This design was run with a modified .lib file in place of the original IHP SG13G2 PDK's. Gate delays, capacitances and power were changed (see the excerpt below), so these are not the results of the original IHP SG13G2. The PDK's .lef, .gds and wire RC files are unchanged.

## config.mk

```make
export PLATFORM = ihp-sg13g2
export DESIGN_NAME = booth_acc
export DESIGN_NICKNAME = d
export VERILOG_FILES = /design/src/rtl/booth_acc.sv
export SDC_FILE = /design/constraint.sdc
export NUM_CORES = 1
export LEC_CHECK = 0
export BUFFER_PORTS_ARGS = -buffer_cell sg13g2_buf_2
export CORE_MARGIN = 20
export CORE_UTILIZATION = 40
export CTS_BUF_LIST = sg13g2_buf_8
export CTS_CLUSTER_SIZE = 6
export DETAILED_ROUTE_END_ITERATION = 7
export GPL_ROUTABILITY_DRIVEN = 0
export LIB_FILES = /design/modified/sg13g2_stdcell_typ_1p20V_25C.lib
export PLACE_DENSITY = 0.69
export SLEW_MARGIN = 20
export SYNTH_ARGS = -nofsm -noshare
export SYNTH_HDL_FRONTEND = slang
export SYNTH_SLANG_ARGS = --single-unit
```

## constraint.sdc

```tcl
create_clock -name clk -period 1.9 [get_ports clk]
set_input_delay 0.38 -clock clk [delete_from_list [all_inputs] [get_ports clk]]
set_output_delay 0.38 -clock clk [all_outputs]
set_load 0.005 [all_outputs]
```

## src/rtl/booth_acc.sv

```systemverilog
// Frame accumulator for the Booth multiplier product stream: sums signed terms
// until in_last, then holds the total for downstream. Define BOOTH_ACC_SAT_EN to clamp on overflow.
module booth_acc #(
    parameter int WIDTH = 4,
    parameter int ACC_W = 16,
    parameter int CNT_W = 8
) (
    input  logic               clk,
    input  logic               rst,
    input  logic               in_valid,
    output logic               in_ready,
    input  logic [2*WIDTH-1:0] in_p,
    input  logic               in_last,
    output logic               out_valid,
    input  logic               out_ready,
    output logic [ACC_W-1:0]   out_acc,
    output logic [CNT_W-1:0]   out_count,
    output logic               out_ovf
);

    typedef enum logic {
        ACC,
        HOLD
    } state_t;

    localparam logic [CNT_W-1:0] CNT_MAX = {CNT_W{1'b1}};
`ifdef BOOTH_ACC_SAT_EN
    localparam logic [ACC_W-1:0] SAT_MAX = {1'b0, {(ACC_W-1){1'b1}}};
    localparam logic [ACC_W-1:0] SAT_MIN = {1'b1, {(ACC_W-1){1'b0}}};
`endif

    state_t           state;
    state_t           state_next;
    logic [ACC_W-1:0] acc;
    logic [CNT_W-1:0] cnt;
    logic             ovf;
    logic             first;

    logic [ACC_W-1:0] term;
    logic [ACC_W-1:0] sum;
    logic [ACC_W-1:0] sum_next;
    logic             ovf_now;
    logic             accept;

    // The product is two's complement, so it must be sign-extended into the accumulator.
    assign term    = ACC_W'($signed(in_p));
    assign sum     = acc + term;
    assign ovf_now = (acc[ACC_W-1] == term[ACC_W-1]) && (sum[ACC_W-1] != term[ACC_W-1]);
    assign accept  = in_valid && in_ready;

`ifdef BOOTH_ACC_SAT_EN
    assign sum_next = ovf_now ? (term[ACC_W-1] ? SAT_MIN : SAT_MAX) : sum;
`else
    assign sum_next = sum;
`endif

    always_ff @(posedge clk or posedge rst) begin
        if (rst) begin
            state <= ACC;
        end else begin
            state <= state_next;
        end
    end

    always_comb begin
        state_next = state;
        in_ready   = 1'b0;
        out_valid  = 1'b0;
        case (state)
            ACC: begin
                in_ready = 1'b1;
                if (in_valid && in_last) begin
                    state_next = HOLD;
                end
            end
            HOLD: begin
                out_valid = 1'b1;
                if (out_ready) begin
                    state_next = ACC;
                end
            end
            default: state_next = ACC;
        endcase
    end

    // Registers are left as-is after the hand-off; 'first' makes the next term restart them.
    always_ff @(posedge clk or posedge rst) begin
        if (rst) begin
            acc   <= '0;
            cnt   <= '0;
            ovf   <= 1'b0;
            first <= 1'b1;
        end else if (accept) begin
            if (first) begin
                acc <= term;
                ovf <= 1'b0;
                cnt <= CNT_W'(1);
            end else begin
                acc <= sum_next;
                ovf <= ovf | ovf_now;
                cnt <= (cnt == CNT_MAX) ? cnt : cnt + CNT_W'(1);
            end
            first <= in_last;
        end
    end

    assign out_acc   = acc;
    assign out_count = cnt;
    assign out_ovf   = ovf;

endmodule

```

## ihp-sg13g2_excerpts/config.mk

```make
# Some lines of ihp-sg13g2/config.mk
# The design's config.mk overrides what is set with ?=.
export DONT_USE_CELLS += \
sg13g2_lgcp_1 \
sg13g2_sighold \
sg13g2_slgcp_1 \
sg13g2_dfrbp_2
export CORE_MARGIN ?= 17.5
export PLACE_DENSITY ?= 0.65
export MIN_ROUTING_LAYER    ?= Metal2
export MAX_ROUTING_LAYER    ?= Metal5
```

## ihp-sg13g2_excerpts/tech.lef

```lef
# Some lines of ihp-sg13g2/lef/sg13g2_tech.lef
LAYER Metal1
  TYPE ROUTING ;
  DIRECTION HORIZONTAL ;
  PITCH 0.42 ;
  WIDTH 0.16 ;
END Metal1
LAYER Metal2
  TYPE ROUTING ;
  DIRECTION VERTICAL ;
  PITCH 0.48 ;
  WIDTH 0.20 ;
END Metal2
LAYER Metal3
  TYPE ROUTING ;
  DIRECTION HORIZONTAL ;
  PITCH 0.42 ;
  WIDTH 0.20 ;
END Metal3
LAYER Metal4
  TYPE ROUTING ;
  DIRECTION VERTICAL ;
  PITCH 0.48 ;
  WIDTH 0.20 ;
END Metal4
LAYER Metal5
  TYPE ROUTING ;
  DIRECTION HORIZONTAL ;
  PITCH 0.42 ;
  WIDTH 0.20 ;
END Metal5
# Some lines of ihp-sg13g2/lef/sg13g2_stdcell.lef
SITE CoreSite
  CLASS CORE ;
  SIZE 0.48 BY 3.78 ;
END CoreSite
```

## ihp-sg13g2_excerpts/setRC.tcl

```tcl
# Some lines of ihp-sg13g2/setRC.tcl
# Resistance in kohm and capacitance in pF, per um of wire. Final timing uses extracted values instead.
set_layer_rc -layer Metal2 -resistance 2.53519E-03 -capacitance 1.69121E-04
set_layer_rc -layer Metal3 -resistance 1.54329E-03 -capacitance 1.82832E-04
set_layer_rc -layer Metal4 -resistance 6.31424E-04 -capacitance 1.66454E-04
set_layer_rc -layer Metal5 -resistance 6.84051E-04 -capacitance 8.57431E-05
set_wire_rc -signal -resistance 2.07259E-03 -capacitance 1.73072E-04
set_wire_rc -clock -resistance 2.48603E-03 -capacitance 1.44812E-04
```

## ihp-sg13g2_excerpts/modified/cells.lib

```liberty
/* modified .lib (not the original values) */
/* Excerpt of the modified library that the flow read. Cells: for some kinds of gate, the type with
   the most instances after synthesis of run 1. Some cells of the worst setup path after synthesis
   of run 1 are included. Some of that path's arcs have their delay table, with only the index
   points near the path's slews and loads. Where several tables fit an arc's edges, the slowest sets
   its delay; tables that set no delay on this path are left out. Further tables are examples, with
   their first few index points only. Other cells, attributes and tables are omitted. */
/* /design/modified/sg13g2_stdcell_typ_1p20V_25C.lib (modified) */
library (sg13g2_stdcell_typ_1p20V_25C) {
  delay_model : table_lookup;
  capacitive_load_unit (1,pf);
  leakage_power_unit : "1pW";
  time_unit : "1ns";
  voltage_unit : "1V";
  input_threshold_pct_fall : 50;
  input_threshold_pct_rise : 50;
  nom_voltage : 1.2;
  output_threshold_pct_fall : 50;
  output_threshold_pct_rise : 50;
  slew_lower_threshold_pct_fall : 20;
  slew_lower_threshold_pct_rise : 20;
  slew_upper_threshold_pct_fall : 80;
  slew_upper_threshold_pct_rise : 80;
  power_lut_template (POWER_7x7ds1) {
    variable_1 : input_transition_time;
    variable_2 : total_output_net_capacitance;
  }
  lu_table_template (TIMING_DELAY_7x7ds1) {
    variable_1 : input_net_transition;
    variable_2 : total_output_net_capacitance;
  }
  power_lut_template (passive_POWER_7x1ds1) {
    variable_1 : input_transition_time;
  }
  cell (sg13g2_a21oi_1) {
    area : 9.072;
    cell_leakage_power : 70.9757;
    pin (Y) {
      direction : "output";
      function : "!((A1*A2)+B1)";
      internal_power () {
        related_pin : "B1";
        rise_power (POWER_7x7ds1) {
          index_1 ("0.0186, 0.0966, 0.174");
          index_2 ("0.001, 0.0234");
          values ( \
            "0.00251345, 0.00301494", \
            "0.00244683, 0.00273601", \
            "0.00261942, 0.00265021" \
          );
        }
      }
    }
    pin (A1) {
      direction : "input";
      capacitance : 0.00379754;
      rise_capacitance : 0.00376226;
      fall_capacitance : 0.00383282;
    }
    pin (A2) {
      direction : "input";
      capacitance : 0.00384236;
      rise_capacitance : 0.00390073;
      fall_capacitance : 0.00378398;
    }
    pin (B1) {
      direction : "input";
      capacitance : 0.00362665;
      rise_capacitance : 0.00371549;
      fall_capacitance : 0.00353782;
    }
  }
  cell (sg13g2_a21oi_2) {
    area : 14.5152;
    pin (Y) {
      direction : "output";
      function : "!((A1*A2)+B1)";
      timing () {
        related_pin : "A1";
        timing_sense : negative_unate;
        timing_type : combinational;
        cell_fall (TIMING_DELAY_7x7ds1) {
          index_1 ("0.174, 0.3294, 0.6408");
          index_2 ("0.001, 0.0468");
          values ( \
            "0.0758254, 0.19974", \
            "0.0977111, 0.254615", \
            "0.128219, 0.336387" \
          );
        }
      }
    }
    pin (A1) {
      direction : "input";
      capacitance : 0.00732443;
      rise_capacitance : 0.00725522;
      fall_capacitance : 0.00739363;
    }
    pin (A2) {
      direction : "input";
      capacitance : 0.00766115;
      rise_capacitance : 0.00777591;
      fall_capacitance : 0.00754639;
    }
    pin (B1) {
      direction : "input";
      capacitance : 0.00710654;
      rise_capacitance : 0.00728488;
      fall_capacitance : 0.00692819;
    }
  }
  cell (sg13g2_and2_1) {
    area : 9.072;
    cell_leakage_power : 134.858;
    pin (X) {
      direction : "output";
      function : "(A*B)";
    }
    pin (A) {
      direction : "input";
      capacitance : 0.00274596;
      rise_capacitance : 0.00274792;
      fall_capacitance : 0.002744;
    }
    pin (B) {
      direction : "input";
      capacitance : 0.00273901;
      rise_capacitance : 0.00279666;
      fall_capacitance : 0.00268136;
    }
  }
  cell (sg13g2_and4_1) {
    area : 14.5152;
    pin (X) {
      direction : "output";
      function : "(A*B*C*D)";
      timing () {
        related_pin : "D";
        timing_sense : positive_unate;
        timing_type : combinational;
        cell_fall (TIMING_DELAY_7x7ds1) {
          index_1 ("0.0186, 0.0966, 0.174");
          index_2 ("0.001, 0.0234");
          values ( \
            "0.0823091, 0.147444", \
            "0.125817, 0.191488", \
            "0.156545, 0.223798" \
          );
        }
      }
    }
    pin (A) {
      direction : "input";
      capacitance : 0.00255935;
      rise_capacitance : 0.00254491;
      fall_capacitance : 0.00257379;
    }
    pin (B) {
      direction : "input";
      capacitance : 0.00269545;
      rise_capacitance : 0.00273268;
      fall_capacitance : 0.00265821;
    }
    pin (C) {
      direction : "input";
      capacitance : 0.00269049;
      rise_capacitance : 0.00273777;
      fall_capacitance : 0.0026432;
    }
    pin (D) {
      direction : "input";
      capacitance : 0.00269908;
      rise_capacitance : 0.00275656;
      fall_capacitance : 0.00264159;
    }
  }
  cell (sg13g2_buf_1) {
    area : 7.2576;
    cell_leakage_power : 62.8807;
    pin (X) {
      direction : "output";
      function : "A";
    }
    pin (A) {
      direction : "input";
      capacitance : 0.00187861;
      rise_capacitance : 0.00190297;
      fall_capacitance : 0.00185426;
    }
  }
  cell (sg13g2_buf_4) {
    area : 14.5152;
    pin (X) {
      direction : "output";
      function : "A";
      timing () {
        related_pin : "A";
        timing_sense : positive_unate;
        timing_type : combinational;
        cell_fall (TIMING_DELAY_7x7ds1) {
          index_1 ("0.0186, 0.0966");
          index_2 ("0.001, 0.0936");
          values ( \
            "0.0718113, 0.145643", \
            "0.114822, 0.189813" \
          );
        }
      }
    }
    pin (A) {
      direction : "input";
      capacitance : 0.00307278;
      rise_capacitance : 0.00320314;
      fall_capacitance : 0.00294244;
    }
  }
  cell (sg13g2_dfrbpq_1) {
    area : 48.9888;
    cell_leakage_power : 576.883;
    pin (Q) {
      direction : "output";
      function : "IQ";
      timing () {
        related_pin : "CLK";
        timing_sense : non_unate;
        timing_type : rising_edge;
        cell_rise (TIMING_DELAY_7x7ds1) {
          index_1 ("0.0186, 0.0966, 0.174");
          index_2 ("0.0234, 0.039, 0.0648");
          values ( \
            "0.323472, 0.386713, 0.491643", \
            "0.379165, 0.442576, 0.546983", \
            "0.416465, 0.47986, 0.584251" \
          );
        }
      }
    }
    pin (CLK) {
      direction : "input";
      capacitance : 0.00229883;
      rise_capacitance : 0.00246456;
      fall_capacitance : 0.00210549;
      internal_power () {
        rise_power (passive_POWER_7x1ds1) {
          index_1 ("0.0186, 0.0966");
          values ( \
            "0.010384, 0.0100209" \
          );
        }
      }
    }
    pin (D) {
      direction : "input";
      capacitance : 0.00117828;
      rise_capacitance : 0.00116991;
      fall_capacitance : 0.00118667;
    }
    pin (RESET_B) {
      direction : "input";
      capacitance : 0.00422193;
      rise_capacitance : 0.00423017;
      fall_capacitance : 0.00421506;
    }
    ff (IQ,IQN) {
      clear : "RESET_B'";
      clocked_on : "CLK";
      next_state : "D";
    }
  }
  cell (sg13g2_inv_1) {
    area : 5.4432;
    cell_leakage_power : 70.5636;
    pin (Y) {
      direction : "output";
      function : "!(A)";
      timing () {
        related_pin : "A";
        timing_sense : negative_unate;
        timing_type : combinational;
        cell_rise (TIMING_DELAY_7x7ds1) {
          index_1 ("0.0186, 0.0966, 0.174");
          index_2 ("0.001, 0.0234, 0.039");
          values ( \
            "0.0277623, 0.114611, 0.172985", \
            "0.0537751, 0.171962, 0.232662", \
            "0.0667701, 0.217391, 0.28517" \
          );
        }
      }
    }
    pin (A) {
      direction : "input";
      capacitance : 0.00324022;
      rise_capacitance : 0.0032987;
      fall_capacitance : 0.00318175;
    }
  }
  cell (sg13g2_mux2_1) {
    area : 18.144;
    cell_leakage_power : 214.315;
    pin (X) {
      direction : "output";
      function : "(!S*A0)+(S*A1)";
      timing () {
        related_pin : "S";
        timing_sense : negative_unate;
        timing_type : combinational;
        when : "(A0 * !A1)";
        cell_fall (TIMING_DELAY_7x7ds1) {
          index_1 ("0.0186, 0.0966, 0.174, 0.3294");
          index_2 ("0.001, 0.0234");
          values ( \
            "0.220385, 0.325448", \
            "0.273467, 0.378415", \
            "0.307293, 0.412053", \
            "0.355813, 0.460723" \
          );
        }
      }
    }
    pin (A0) {
      direction : "input";
      capacitance : 0.00239127;
      rise_capacitance : 0.00242779;
      fall_capacitance : 0.00235475;
    }
    pin (A1) {
      direction : "input";
      capacitance : 0.00248076;
      rise_capacitance : 0.00251713;
      fall_capacitance : 0.0024444;
    }
    pin (S) {
      direction : "input";
      capacitance : 0.00434327;
      rise_capacitance : 0.00438307;
      fall_capacitance : 0.00430347;
    }
  }
  cell (sg13g2_nand2_1) {
    area : 7.2576;
    cell_leakage_power : 78.8082;
    pin (Y) {
      direction : "output";
      function : "!(A*B)";
      timing () {
        related_pin : "A";
        timing_sense : negative_unate;
        timing_type : combinational;
        cell_rise (TIMING_DELAY_7x7ds1) {
          index_1 ("0.0186, 0.0966");
          index_2 ("0.001, 0.0234");
          values ( \
            "0.0322596, 0.123342", \
            "0.062062, 0.183908" \
          );
        }
      }
    }
    pin (A) {
      direction : "input";
      capacitance : 0.00259734;
      rise_capacitance : 0.00263488;
      fall_capacitance : 0.0025598;
    }
    pin (B) {
      direction : "input";
      capacitance : 0.00268031;
      rise_capacitance : 0.00278643;
      fall_capacitance : 0.00257418;
    }
  }
  cell (sg13g2_nor2_1) {
    area : 7.2576;
    cell_leakage_power : 72.1434;
    pin (Y) {
      direction : "output";
      function : "!(A+B)";
      timing () {
        related_pin : "A";
        timing_sense : negative_unate;
        timing_type : combinational;
        cell_rise (TIMING_DELAY_7x7ds1) {
          index_1 ("0.0186, 0.0966");
          index_2 ("0.001, 0.0234");
          values ( \
            "0.04027, 0.166", \
            "0.0629862, 0.195878" \
          );
        }
      }
    }
    pin (A) {
      direction : "input";
      capacitance : 0.00334475;
      rise_capacitance : 0.0033134;
      fall_capacitance : 0.0033761;
    }
    pin (B) {
      direction : "input";
      capacitance : 0.00321097;
      rise_capacitance : 0.00329205;
      fall_capacitance : 0.00312987;
    }
  }
  cell (sg13g2_o21ai_1) {
    area : 9.072;
    cell_leakage_power : 97.5128;
    pin (Y) {
      direction : "output";
      function : "!((A1+A2)*B1)";
      timing () {
        related_pin : "A1";
        timing_sense : negative_unate;
        timing_type : combinational;
        cell_rise (TIMING_DELAY_7x7ds1) {
          index_1 ("0.0186, 0.0966");
          index_2 ("0.001, 0.0234");
          values ( \
            "0.0775361, 0.259407", \
            "0.110604, 0.296997" \
          );
        }
      }
      internal_power () {
        related_pin : "B1";
        rise_power (POWER_7x7ds1) {
          index_1 ("0.0186, 0.0966");
          index_2 ("0.001, 0.0234, 0.039");
          values ( \
            "0.00181245, 0.00236207, 0.00235391", \
            "0.00164831, 0.00210947, 0.00215118" \
          );
        }
      }
    }
    pin (A1) {
      direction : "input";
      capacitance : 0.00276467;
      rise_capacitance : 0.00284063;
      fall_capacitance : 0.00268871;
    }
    pin (A2) {
      direction : "input";
      capacitance : 0.00273929;
      rise_capacitance : 0.00289258;
      fall_capacitance : 0.002586;
    }
    pin (B1) {
      direction : "input";
      capacitance : 0.0026319;
      rise_capacitance : 0.00270569;
      fall_capacitance : 0.0025581;
    }
  }
  cell (sg13g2_or2_1) {
    area : 9.072;
    cell_leakage_power : 129.831;
    pin (X) {
      direction : "output";
      function : "(A+B)";
      timing () {
        related_pin : "A";
        timing_sense : positive_unate;
        timing_type : combinational;
        cell_rise (TIMING_DELAY_7x7ds1) {
          index_1 ("0.0186, 0.0966");
          index_2 ("0.001, 0.0234, 0.039");
          values ( \
            "0.0535484, 0.116224, 0.157485", \
            "0.0888539, 0.152027, 0.193338" \
          );
        }
      }
    }
    pin (A) {
      direction : "input";
      capacitance : 0.00266625;
      rise_capacitance : 0.00265604;
      fall_capacitance : 0.00267645;
    }
    pin (B) {
      direction : "input";
      capacitance : 0.00248089;
      rise_capacitance : 0.00253688;
      fall_capacitance : 0.00242489;
    }
  }
  cell (sg13g2_xor2_1) {
    area : 14.5152;
    cell_leakage_power : 188.513;
    pin (X) {
      direction : "output";
      function : "(A^B)";
      timing () {
        related_pin : "A";
        timing_sense : non_unate;
        timing_type : combinational;
        cell_rise (TIMING_DELAY_7x7ds1) {
          index_1 ("0.0186, 0.0966");
          index_2 ("0.001, 0.0234, 0.039");
          values ( \
            "0.0775186, 0.25168, 0.370964", \
            "0.115288, 0.295372, 0.415044" \
          );
        }
      }
    }
    pin (A) {
      direction : "input";
      capacitance : 0.00494093;
      rise_capacitance : 0.00499974;
      fall_capacitance : 0.00488212;
    }
    pin (B) {
      direction : "input";
      capacitance : 0.00441662;
      rise_capacitance : 0.00448642;
      fall_capacitance : 0.00434683;
    }
  }
}
```

# results with the modified .lib
After elaboration in Yosys (flattened, before gate mapping). Cells that the tools add are included.

Reductions and logical operators: 4. $add $sub $neg: 2. Bitwise gates (word level): 2. Eq/ne operators: 4. Multiplexer cells: 9.

Operator list (count): $add 16x16->16 (1); $mux 16 (1); $mux 8 (2); $add 8x1->8 const B (1); $eq 8x8->1 const B (1); $mux 1 (5); $logic_and 1x1->1 (3); $ne 2x2->1 const B (1); $pmux 1 s2 (1); $reduce_and 2->1 (1); $eq 1x1->1 (1); $ne 1x1->1 (1); $not 1->1 (1); $or 1x1->1 (1).

Word-level logic and storage cells: 26. Output and inout bits: 27. Bits of input ports: 13. Register bits after elaboration: 27.

Depth between registers and ports, before layout. Gate-level depths: netlist of run 1.

Word-level depth: 5. Gate-level depth with buffers: 10. Mapped depth without buffers: 8.

Least setup slack after synthesis of run 1. No wires, ideal clock.

Path type: flip-flop to flip-flop. From: register acc[1], in the netlist out_acc[1]. To: register acc[14], in the netlist out_acc[14]. Buffers on the path: 1. Period minus slack after synthesis: 1997 ps. Path slack: -97 ps. Library setup time: 173 ps. Required time: 1727 ps. Cell stages (with the launch flop): 10. Arrival time: 1824 ps. Cell sequence: dfrbpq_1 > a22oi_1 > o21ai_1 > a21oi_2 > a221oi_1 > o21ai_1 > buf_4 > o21ai_1 > mux2_1 > and4_1.

Longest elaborated chain between the ends: 2.

RTL lines: start: declaration (RTL line 34) `logic [ACC_W-1:0] acc;`; start signal: assignment (RTL line 95) `acc <= term;`; start signal: assignment (RTL line 99) `acc <= sum_next;`; $add 16x16->16 (RTL line 47) `assign sum = acc + term;`; $mux 16 (RTL line 94) `if (first) begin`.

Every way passes these cells. A chain may end at the register's enable or synchronous reset.

Worst setup path in the final report of run 1.
From: register acc[1], in the netlist out_acc[1]. To: register acc[5], in the netlist out_acc[5].

The elaborated chain is that of the path after synthesis.

Use of the excerpt's cells after synthesis of run 1.
Cells by type: o21ai_1 (count 37, area of all instances 335.7 µm²); nor2_1 (count 36, area of all instances 261.3 µm²); a21oi_1 (count 30, area of all instances 272.2 µm²); nand2_1 (count 30, area of all instances 217.7 µm²); dfrbpq_1 (count 27, area of all instances 1322.7 µm²); inv_1 (count 19, area of all instances 103.4 µm²); buf_1 (count 10, area of all instances 72.6 µm²); and2_1 (count 8, area of all instances 72.6 µm²); mux2_1 (count 6, area of all instances 108.9 µm²); or2_1 (count 4, area of all instances 36.3 µm²); xor2_1 (count 3, area of all instances 43.5 µm²); and4_1 (count 2, area of all instances 29.0 µm²); buf_4 (count 2, area of all instances 29.0 µm²); a21oi_2 (count 1, area of all instances 14.5 µm²); other types (17) (count 71, area of all instances 774.5 µm²); all cells (count 286, area of all instances 3693.9 µm²).

Cell delays on the worst setup path before layout of run 1. No wires, ideal clock.

Path type: flip-flop to flip-flop. Clock arrival at the launching flip-flop: 0.0000 ns.

Arcs: dfrbpq_1 (pins CLK->Q, edges rise->rise, input transition 0.0000 ns, output load 0.0261 pF, arc delay 0.3213 ns, arrival at the output 0.3213 ns); a22oi_1 (pins A1->Y, edges rise->fall, input transition 0.1665 ns, output load 0.0088 pF, arc delay 0.1285 ns, arrival at the output 0.4498 ns); o21ai_1 (pins A2->Y, edges fall->rise, input transition 0.0938 ns, output load 0.0199 pF, arc delay 0.2611 ns, arrival at the output 0.7109 ns); a21oi_2 (pins A1->Y, edges rise->fall, input transition 0.2675 ns, output load 0.0165 pF, arc delay 0.1377 ns, arrival at the output 0.8486 ns); a221oi_1 (pins A1->Y, edges fall->rise, input transition 0.1001 ns, output load 0.0125 pF, arc delay 0.2256 ns, arrival at the output 1.0743 ns); o21ai_1 (pins A2->Y, edges rise->fall, input transition 0.2114 ns, output load 0.0029 pF, arc delay 0.1046 ns, arrival at the output 1.1789 ns); buf_4 (pins A->X, edges fall->fall, input transition 0.0606 ns, output load 0.0224 pF, arc delay 0.1122 ns, arrival at the output 1.2910 ns); o21ai_1 (pins A1->Y, edges fall->rise, input transition 0.0382 ns, output load 0.0072 pF, arc delay 0.1364 ns, arrival at the output 1.4275 ns); mux2_1 (pins S->X, edges rise->fall, input transition 0.1255 ns, output load 0.0026 pF, arc delay 0.2938 ns, arrival at the output 1.7212 ns); and4_1 (pins D->X, edges fall->fall, input transition 0.0549 ns, output load 0.0012 pF, arc delay 0.1031 ns, arrival at the output 1.8243 ns).

Arrival time: 1.8243 ns. Required time: 1.7273 ns. Path slack: -0.0970 ns.

# results with the modified .lib
==> results of run 1 <==
cells by family after synthesis:
family	synth area share, %
buffers and inverters	6.04
XOR/XNOR	1.96
flip-flops	35.8
AO/OA/AOI/OAI	23.7
multiplexers	2.95
AND/OR/NAND/NOR	29.6
report_power, final:
group	total [mW]	internal (mW)	switching (mW)
Sequential	1.07	0.945	0.129
Combinational	1.05	0.492	0.559
Clock	0.335	0.199	0.136
Total	2.46	1.64	0.825
through the flow:
stage	hold slack [ns]	util (%)	cell area (um^2)	TNS (ns)	power, mW
final	0.381	54.0	4680	0	2.46
after CTS	0.372	52.6	4560	0	2.40
after detailed placement	0.417	51.2	4430	-0.390	2.06
after global placement	0.402	51.2	4430	-0.286	2.04
after global routing	0.383	54.0	4680	-0.0763	2.63
after floorplan	0.394	-	3690	-0.0970	1.63
cells in the mapped netlist (all sizes together), types with 5 or more instances:
master	instances	area share, %
a21o	7	2.4
a21oi	31	7.8
a221oi	6	2.4
a22oi	7	2.1
and2	8	2.0
buf	14	3.2
dfrbpq	27	36
inv	19	2.8
mux2	6	2.9
nand2	31	6.2
nand3	10	2.5
nand4	6	1.8
nor2	36	7.1
nor3	14	3.4
o21ai	37	9.1
or2	5	1.3
critical path, stage by stage, from the launching register on:
cell and delay [ns]:
dfrbpq_2 0.29, buf_8 0.10, or2_1 0.11, a221oi_1 0.20
o21ai_1 0.22, a21o_1 0.18, a21oi_2 0.08, mux2_1 0.28
o21ai_1 0.13, a22oi_1 0.06
repair_timing:
item	CTS	global route
setup endpoints to repair	0	11
setup buffers	0	4
gates resized for setup	0	19
sequential cells by signal, indices dropped and copies added (netlist names):
signal / cells
out_count: 8
out_acc: 16
out_ovf: 1
state: 1
first: 1
path summary, 6_finish.rpt:
kind,start,slack (ns),depth (start not counted),endpoint
setup / recovery,out_acc[1],0.07,9,out_acc[5]
hold / removal,out_ready,0.38,2,state
setup reg to reg,out_acc[1],0.07,9,out_acc[5]
hold reg to reg,out_acc[0],0.43,2,out_acc[0]
max in group asynchronous,rst,0.88,3,out_ovf
min in group asynchronous,rst,0.65,2,out_acc[15]
cell type report:
type	instances	area, um^2	share of cell area [%]
clock buffer	5	118	2.52
sequential	27	1330	28.4
multi-input combinational	226	2220	47.4
timing repair buffer	111	907	19.4
clock inverter	1	5.44	0.116
inverter	19	103	2.21
per-layer routing:
metal	part of all wire (%)	vias to the layer above
Metal1	-	1237
Metal2	51	1044
Metal3	47	46
Metal4	2.5	0
Metal5	0	-
cell usage in the layout (no fill, tap or decap), types with 2 or more instances in the layout:
cell      synthesis  final
or2_1             4      4
and3_1            3      3
nand4_1           6      6
buf_8             0      6
a221oi_1          6      6
a22oi_1           7      7
dfrbpq_2          0      4
and4_1            2      2
a21oi_1          30     26
xor2_1            3      3
nand2b_1          2      2
and2_1            8      8
a21o_1            7      7
nand2_2           1      2
dfrbpq_1         27     23
nand2_1          30     29
buf_1            10     63
nand3_1          10     10
nor2b_1           2      2
nor2_1           36     35
mux2_1            6      6
inv_1            19     20
o21ai_1          37     37
nand3b_1          2      2
nor4_1            4      3
nor3_1           14     10
a21oi_2           1      5
buf_2             2     47
nor3_2            0      4
xnor2_1           2      2
==> results by group, run 1 <==
Timing
  • Max-fanout violation count: 0
  • Slew of the pin with the lowest slew margin: 0.329 ns
  • Final Skew: 0.00512 ns
  • Worst setup margin: 0.0713 ns
  • Hold Violations, Final: 0
  • RSZ-0062 raised after global routing: true
  • Relative slew slack: 86.9%
  • Max-slew violation count: 0
  • Final worst-path cycle share: 96.2%
  • Fmax: 547 MHz
  • Fin crit period: 1.83 ns
  • Finish-stage setup viols: 0

CTS
  • Hold-fix buffers, CTS: 0
  • CTS H-tree lvls: 2
  • Num CTS Buffers: 5
  • Clock buffer depth: 2
  • CTS tree: built
  • CTS clk-pin slew, worst paths: 0.04 ns
  • Worst skew pair latency: 0.17 ns
  • Clock sinks: 27
  • Clock Root Buffer: buf_8

Placement
  • Inst Count DP: 379
  • DP HPWL: 6850 um
  • Dpl ws: -0.0959 ns
  • PortBufs: 39

Yosys
  • Main synth FF type: dfrbpq_1
  • Synth cell types: 31
  • Warnings, synthesis: 1
  • Post-synthesis cell count: 286
  • Post-Syn Area: 3690 um^2
  • Post-Syn Area per Cell: 12.9 um^2
  • Syn_nets: 299
  • Synth Register Bits: 27
  • Sequential area share after synthesis: 35.8%

Layout
  • Nets@finish: 403
  • Area grow syn2layout: 26.7%
  • Ratio of cells with drive above 1 in the final layout: 18.3%
  • ANT cells: 0
  • Filler cell count: 522
  • Post-route insts no fill: 389

Power and ir drop
  • VDD IR max: 3650 uV
  • Leakage power figure: 216 nW
  • Power Density: 526 nW/um^2

Drt
  • Metal3 WL post-DR: 4030 um
  • Routed Metal2 length: 4410 um
  • DRC: 0
  • Post-Route WL: 8650 um
  • Antenna Nets Post-Route: 0
  • DR iter-0 viols: 161
  • Via count: 2327
  • TritonRoute pass-1 iters: 4
  • Metal4 wire len: 215 um
  • Post-DR wirelength/cell: 22.2 um
  • Vias/cell: 5.98

Hold path
  • Worst hold path class: in -> reg

Floorplanning
  • Horiz. Die Dim: 136 um
  • Num rows: 24
  • CORE AREA: 8670 um^2
  • Initial Utilization: 42.6%
  • Top-Level Pins: 40
  • Tap Cells: 0
  • Die Area: 18500 um^2
  • Die Span Y: 136 um

Global routing
  • Number of global-route vias before repair: 2321
  • Largest net degree at the start of global routing: 9
  • Aggregate global-route resource usage: 6.61%
  • Initial antenna violation count: 0
  • GR Util Metal2: 15.8%
  • Metal4 Use GR: 0%
  • Global Route Metal3 Usage: 11.2%
  • First-pass GRT wire length: 14000 um
  • GRT busiest layer: Metal2
  • Remaining global-route overflow: 0

Setup path
  • Setup crit start kind: register
  • Critical Path AT: 1.82 ns
  • CP endpoint kind: register
  • Critical Path RT: 1.89 ns
  • CP max FO: 4
  • Setup CP Type: reg -> reg

Run status
  • Status: completed

Run
  • Max-cap violations: 0
Note: power is estimated with default switching activity, not from simulation.
==> run 2: changes to the inputs <==
--- a/config.mk
+++ b/config.mk
@@ -5,6 +5,7 @@
 export SDC_FILE = /design/constraint.sdc
 export NUM_CORES = 1
 export LEC_CHECK = 0
+export ABC_AREA = 1
 export BUFFER_PORTS_ARGS = -buffer_cell sg13g2_buf_2
 export CORE_MARGIN = 20
 export CORE_UTILIZATION = 40
# results with the modified .lib
==> run 2 against run 1 <==
Compared with the run above: combinational power is 6% lower; critical path depth is 8 higher; power is 3.8% lower; sequential share of layout area is 4.1 points higher; area after synthesis is 8.0% lower; non-clock buffer count is 31 lower; highest routed layer unchanged.
==> results by group, run 2 <==
Run status
  • Status: completed

Drt
  • Antenna Nets Post-Route: 0
  • DRC: 0
  • Vias/cell: 5.50
  • Post-DR wirelength/cell: 20.3 um
  • Via count: 1820
  • DR iter-0 viols: 84
  • Post-Route WL: 6730 um
  • TritonRoute pass-1 iters: 4

Placement
  • PortBufs: 39
  • DP HPWL: 5310 um
  • Dpl ws: -0.119 ns
  • Cell Area, Placed: 3880 um^2
  • Inst Count DP: 319

CTS
  • Hold-fix buffers, CTS: 0
  • Clock Root Buffer: buf_8
  • Num CTS Buffers: 5
  • CTS H-tree lvls: 2
  • Worst skew pair latency: 0.16 ns
  • CTS clk-pin slew, worst paths: 0.03 ns
  • Clock buffer depth: 2
  • Clock sinks: 27
  • CTS tree: built

Yosys
  • Post-Syn Area per Cell: 13.5 um^2
  • Synth cell types: 32
  • Sequential area share after synthesis: 38.9%
  • Most common cell in the synthesized netlist: nor2_1
  • Largest area contributor in the netlist: dfrbpq_1
  • Most frequent cells after synthesis: nor2_1, inv_1, dfrbpq_1, o21ai_1, a21oi_1
  • Post-synth top area share: 38.9%
  • Warnings, synthesis: 1
  • Syn_nets: 264
  • Main synth FF type: dfrbpq_1
  • Post-synthesis cell count: 251
  • Post-Syn Area: 3400 um^2
  • Synth Register Bits: 27
  • Largest cells by area after synthesis: dfrbpq_1, nor2_1, inv_1

Floorplanning
  • Horiz. Die Dim: 132 um
  • Top-Level Pins: 40
  • Initial Utilization: 42.7%
  • CORE AREA: 7970 um^2
  • Tap Cells: 0
  • Num rows: 23
  • Die Span Y: 132 um
  • Die Area: 17500 um^2

Hold path
  • Cell count of the worst hold path: 2
  • Worst Min Path Start: out_count[4]
  • Worst hold path class: reg -> reg
  • Hold Crit Endpoint: out_count[4]

Timing
  • Max-slew violation count: 0
  • Fin crit period: 1.87 ns
  • Setup tns final: 0 ns
  • Max-fanout violation count: 0
  • Worst setup margin: 0.0298 ns
  • RSZ-0062 raised after global routing: true
  • Final worst-path cycle share: 98.4%
  • Hold Violations, Final: 0
  • Slew of the pin with the lowest slew margin: 0.261 ns
  • Final Skew: 0.00332 ns
  • Relative slew slack: 89.6%
  • Fmax: 535 MHz
  • Finish-stage setup viols: 0

Run
  • Max-cap violations: 0

Setup path
  • Critical Path AT: 1.87 ns
  • CP max FO: 3
  • Reg2reg end: out_acc[15]
  • CP endpoint kind: register
  • Setup crit start kind: primary input
  • Reg2Reg Depth: 16
  • CP startpoint: in_p[2]
  • Critical Path RT: 1.90 ns
  • Setup CP Type: in -> reg
  • R2R Setup Slk: 0.03 ns
  • FF-to-FF Start: out_acc[2]

Layout
  • Most frequent cells in the layout: nor2_1, buf_2, buf_1
  • Ratio of cells with drive above 1 in the final layout: 27.2%
  • Post-route insts no fill: 331
  • Max FFs per register: 16
  • Area taken by multi-input logic gates: 1680 um^2
  • Commonest non-fill, non-tap cell in the layout: nor2_1
  • ANT cells: 0
  • Design area: 4100 um^2
  • Filler cell count: 492
  • Register area: 1330 um^2
  • Nets@finish: 345
  • Area grow syn2layout: 20.4%

Power and ir drop
  • Total power: 2.37 mW
  • Power Density: 578 nW/um^2
  • Leakage power figure: 210 nW
  • VDD IR max: 4340 uV

Global routing
  • Aggregate global-route resource usage: 5.33%
  • Largest net degree at the start of global routing: 9
  • Initial antenna violation count: 0
  • First-pass GRT wire length: 10700 um
  • Number of global-route vias before repair: 1833
  • Remaining global-route overflow: 0
==> run 2: cell count changes after synthesis, sizes merged, moves of 5 or more <==
| cell | before | now |
|---|---|---|
| a21oi | 31 | 19 |
| and2 | 8 | 3 |
| buf | 14 | 6 |
| inv | 19 | 48 |
| mux2 | 6 | 0 |
| nand2 | 31 | 11 |
| nand3 | 10 | 2 |
| nand4 | 6 | 0 |
| nor2 | 36 | 50 |
| nor2b | 2 | 18 |
| o21ai | 37 | 18 |
==> run 2: routing by layer <==
layer	up-vias	track usage (%)	wire, um
Metal1	994	-	-
Metal2	805	13.4	3730
Metal3	21	8.54	2890
Metal4	0	0	105
Metal5	-	0	0
==> run 2: layout make-up <==
cell class / instances / share of cell area, %
clock buffers: 5 / 2.88
clock inverters: 1 / 0.133
inverters: 48 / 7.44
multi-input cells: 170 / 41.0
flip-flops and latches: 27 / 32.5
repair buffers: 80 / 16.0
==> run 2: worst max path at each step <==
stage / endpoint / slack, ns / depth (start not counted)
floorplan: out_ovf / 0.07 / 16
global placement: out_ovf / -0.07 / 17
detailed placement: out_ovf / -0.12 / 17
CTS: out_ovf / 0.0005 / 16
global route: out_ovf / -0.06 / 16
finish: out_acc[15] / 0.03 / 17
==> run 2: critical path, stage by stage <==
cell	delay, ns
buf_2	0.07
xor2_1	0.15
nor2b_2	0.14
nor2b_2	0.04
nor2b_2	0.06
nor3_2	0.04
nor3_2	0.12
nor2b_2	0.06
nor4_2	0.13
a21oi_2	0.10
nor3_2	0.09
nor2b_2	0.05
nor3_2	0.11
buf_1	0.11
o21ai_1	0.10
a21oi_2	0.08
nor2_1	0.04
==> run 2: report_power, final <==
group | total, mW | switching (mW) | internal, mW
clock | 0.322 | 0.124 | 0.198
sequential | 1.06 | 0.105 | 0.957
combinational | 0.983 | 0.497 | 0.486
total | 2.37 | 0.726 | 1.64
==> run 2: timing repair <==
| action | in CTS | in global routing |
|---|---|---|
| setup endpoints to repair | 1 | 10 |
| cloned | 0 | 0 |
| setup buffers | 0 | 6 |
| pin swaps | 1 | 3 |
| gates resized for setup | 0 | 15 |
==> run 2: metrics by stage <==
stage | util, % | hold WS, ns
final | 51.4 | 0.406
after global routing | 51.4 | 0.426
after CTS | 50.2 | 0.413
after detailed placement | 48.7 | 0.398
after global placement | 48.7 | 0.394
after floorplan | - | 0.386
==> run 2: cell families after synthesis <==
group / count (synthesis) / synth area share [%]
buffers and inverters: 54 / 12.7
DFF: 27 / 38.9
and+or+nand+nor: 107 / 28.1
AOI/OAI and AO/OA: 55 / 16.9
xor gates and xnor gates: 8 / 3.42
==> run 3: changes to the inputs <==
--- a/config.mk
+++ b/config.mk
@@ -14,7 +14,7 @@
 export DETAILED_ROUTE_END_ITERATION = 7
 export GPL_ROUTABILITY_DRIVEN = 0
 export LIB_FILES = /design/modified/sg13g2_stdcell_typ_1p20V_25C.lib
-export PLACE_DENSITY = 0.69
+export PLACE_DENSITY = 0.71
 export SLEW_MARGIN = 20
 export SYNTH_ARGS = -nofsm -noshare
 export SYNTH_HDL_FRONTEND = slang
# results with the modified .lib
==> run 3 against run 2 <==
Compared with the run above: combinational power down 2%; sequential cell count is the same; clock skew down 0.0022 ns; critical path type unchanged; largest cell class unchanged; largest power group unchanged; highest routed layer unchanged.
==> results by group, run 3 (synthesis results as in run 2) <==
Drt
  • Post-DR wirelength/cell: 20.3 um
  • TritonRoute pass-1 iters: 4
  • Vias/cell: 5.52
  • DRC: 0
  • Antenna Nets Post-Route: 0
  • Via count: 1810
  • DR iter-0 viols: 97
  • Post-Route WL: 6660 um

Power and ir drop
  • Seq pwr share: 45.3%
  • VDD IR max: 4800 uV
  • Sw Ratio: 30.6%
  • Combinational fraction of design power: 41.1%
  • Pint: 1.63 mW
  • Power share of the clock group: 13.6%
  • Power Density: 579 nW/um^2
  • Leakage power figure: 211 nW
  • Total net switching power: 0.718 mW

Floorplanning
  • Num rows: 23
  • CORE AREA: 7970 um^2
  • Tap Cells: 0
  • Die Span Y: 132 um
  • Die Area: 17500 um^2
  • Initial Utilization: 42.7%
  • Top-Level Pins: 40
  • Horiz. Die Dim: 132 um

Setup path
  • Critical Path AT: 1.86 ns
  • CP max FO: 3
  • CP endpoint kind: register
  • Setup CP Type: in -> reg
  • Slowest cell on crit path: xor2_1
  • Critical Path RT: 1.88 ns
  • Setup crit start kind: primary input
  • Crit-path cells: buf_2, xor2_1, nor2b_2, nor2b_2, nor2b_2, nor3_2, nor3_2, nor2_1, nor2b_2, nor3_2, nor2_2, inv_2, nor3_2, a21oi_2, nor2b_1, nor2_2, nor2_1, nor2_1, a21oi_1, a21oi_1
  • CP peak stage delay: 0.15 ns

Global routing
  • Global Route Metal3 Usage: 8.09%
  • Aggregate global-route resource usage: 5.33%
  • Initial antenna violation count: 0
  • Largest net degree at the start of global routing: 9
  • Number of global-route vias before repair: 1819
  • GRT busiest layer: Metal2
  • Remaining global-route overflow: 0
  • GR Util Metal2: 14.0%
  • Metal4 Use GR: 0%
  • First-pass GRT wire length: 10600 um

Layout
  • Design area: 4060 um^2
  • Filler cell count: 497
  • Nets@finish: 342
  • ANT cells: 0
  • Most frequent cells in the layout: nor2_1, buf_2, buf_1
  • Area grow syn2layout: 19.3%
  • Max FFs per register: 16
  • Commonest non-fill, non-tap cell in the layout: nor2_1
  • Ratio of cells with drive above 1 in the final layout: 25.6%

Timing
  • Relative slew slack: 88.5%
  • Slew of the pin with the lowest slew margin: 0.289 ns
  • Final worst-path cycle share: 98.9%
  • Max-slew violation count: 0
  • RSZ-0062 raised after global routing: true
  • Fin crit period: 1.88 ns
  • Final Skew: 0.00116 ns
  • Hold Violations, Final: 0
  • Fmax: 532 MHz
  • Finish-stage setup viols: 0
  • Max-fanout violation count: 0
  • Worst hold margin: 0.403 ns

Hold path
  • Worst hold path class: reg -> reg

CTS
  • CTS H-tree lvls: 2
  • Clock sinks: 27
  • CTS tree: built
  • Hold-fix buffers, CTS: 0
  • Num CTS Buffers: 5
  • CTS clk-pin slew, worst paths: 0.03 ns
  • Clock Root Buffer: buf_8
  • Worst skew pair latency: 0.16 ns
  • Clock buffer depth: 2

Run
  • Max-cap violations: 0

Placement
  • DP HPWL: 5410 um
  • Cell Area, Placed: 3890 um^2
  • PortBufs: 39

Run status
  • Status: completed
-- run 3: path summary, 6_finish.rpt --
kind | start | endpoint | slack, ns | cells after the start
min reg2reg | out_count[1] | out_count[1] | 0.40 | 2
max reg2reg | out_acc[2] | out_acc[14] | 0.02 | 19
max in group asynchronous | rst | out_acc[10] | 0.85 | 3
min in group asynchronous | rst | out_acc[6] | 0.72 | 2
max | in_p[2] | out_acc[14] | 0.02 | 20
min | out_count[1] | out_count[1] | 0.40 | 2
-- run 3: critical path: cells and delay by family --
| kind | cells | cell delay, ns |
|---|---|---|
| compound gates | 3 | 0.20 |
| xor+xnor | 1 | 0.15 |
| buf+inv | 2 | 0.12 |
| simple gates | 14 | 1.01 |
-- run 3: timing repair --
action	CTS	global route
pin swaps	1	2
resized for setup	2	8
setup buffers	0	1
setup endpoints to repair	2	10
-- run 3: metal layers --
metal	wire (um)	up-vias
Metal5	0	-
Metal4	132	0
Metal3	2690	34
Metal2	3840	788
Metal1	-	988
-- run 3: cell type report --
class / instances / area, um^2 / share of cell area (%)
sequential: 27 / 1330 / 32.7
inverter: 48 / 307 / 7.56
multi-input combinational: 170 / 1670 / 41.2
clock inverter: 1 / 5.44 / 0.134
timing repair buffer: 77 / 630 / 15.5
clock buffer: 5 / 118 / 2.91
-- run 3: power by group through the flow --
stage / clock network (mW) / registers (mW) / logic [mW]
after detailed placement: 0 / 1.07 / 0.947
after global placement: 0 / 1.06 / 0.924
after CTS: 0.329 / 1.06 / 0.956
final: 0.319 / 1.06 / 0.965
after floorplan: 0 / 1.05 / 0.641
after global routing: 0.344 / 1.09 / 1.08
-- run 3: through the flow --
stage	total power [mW]	utilization (%)	worst slack [ns]	setup TNS (ns)	std cells
floorplan	1.69	-	0.0652	0	251
global placement	1.99	48.8	-0.0509	-0.189	321
detailed placement	2.02	48.8	-0.146	-0.532	321
CTS	2.35	50.4	0.0159	0	327
global route	2.51	50.9	-0.100	-0.447	328
finish	2.35	50.9	0.0218	0	328
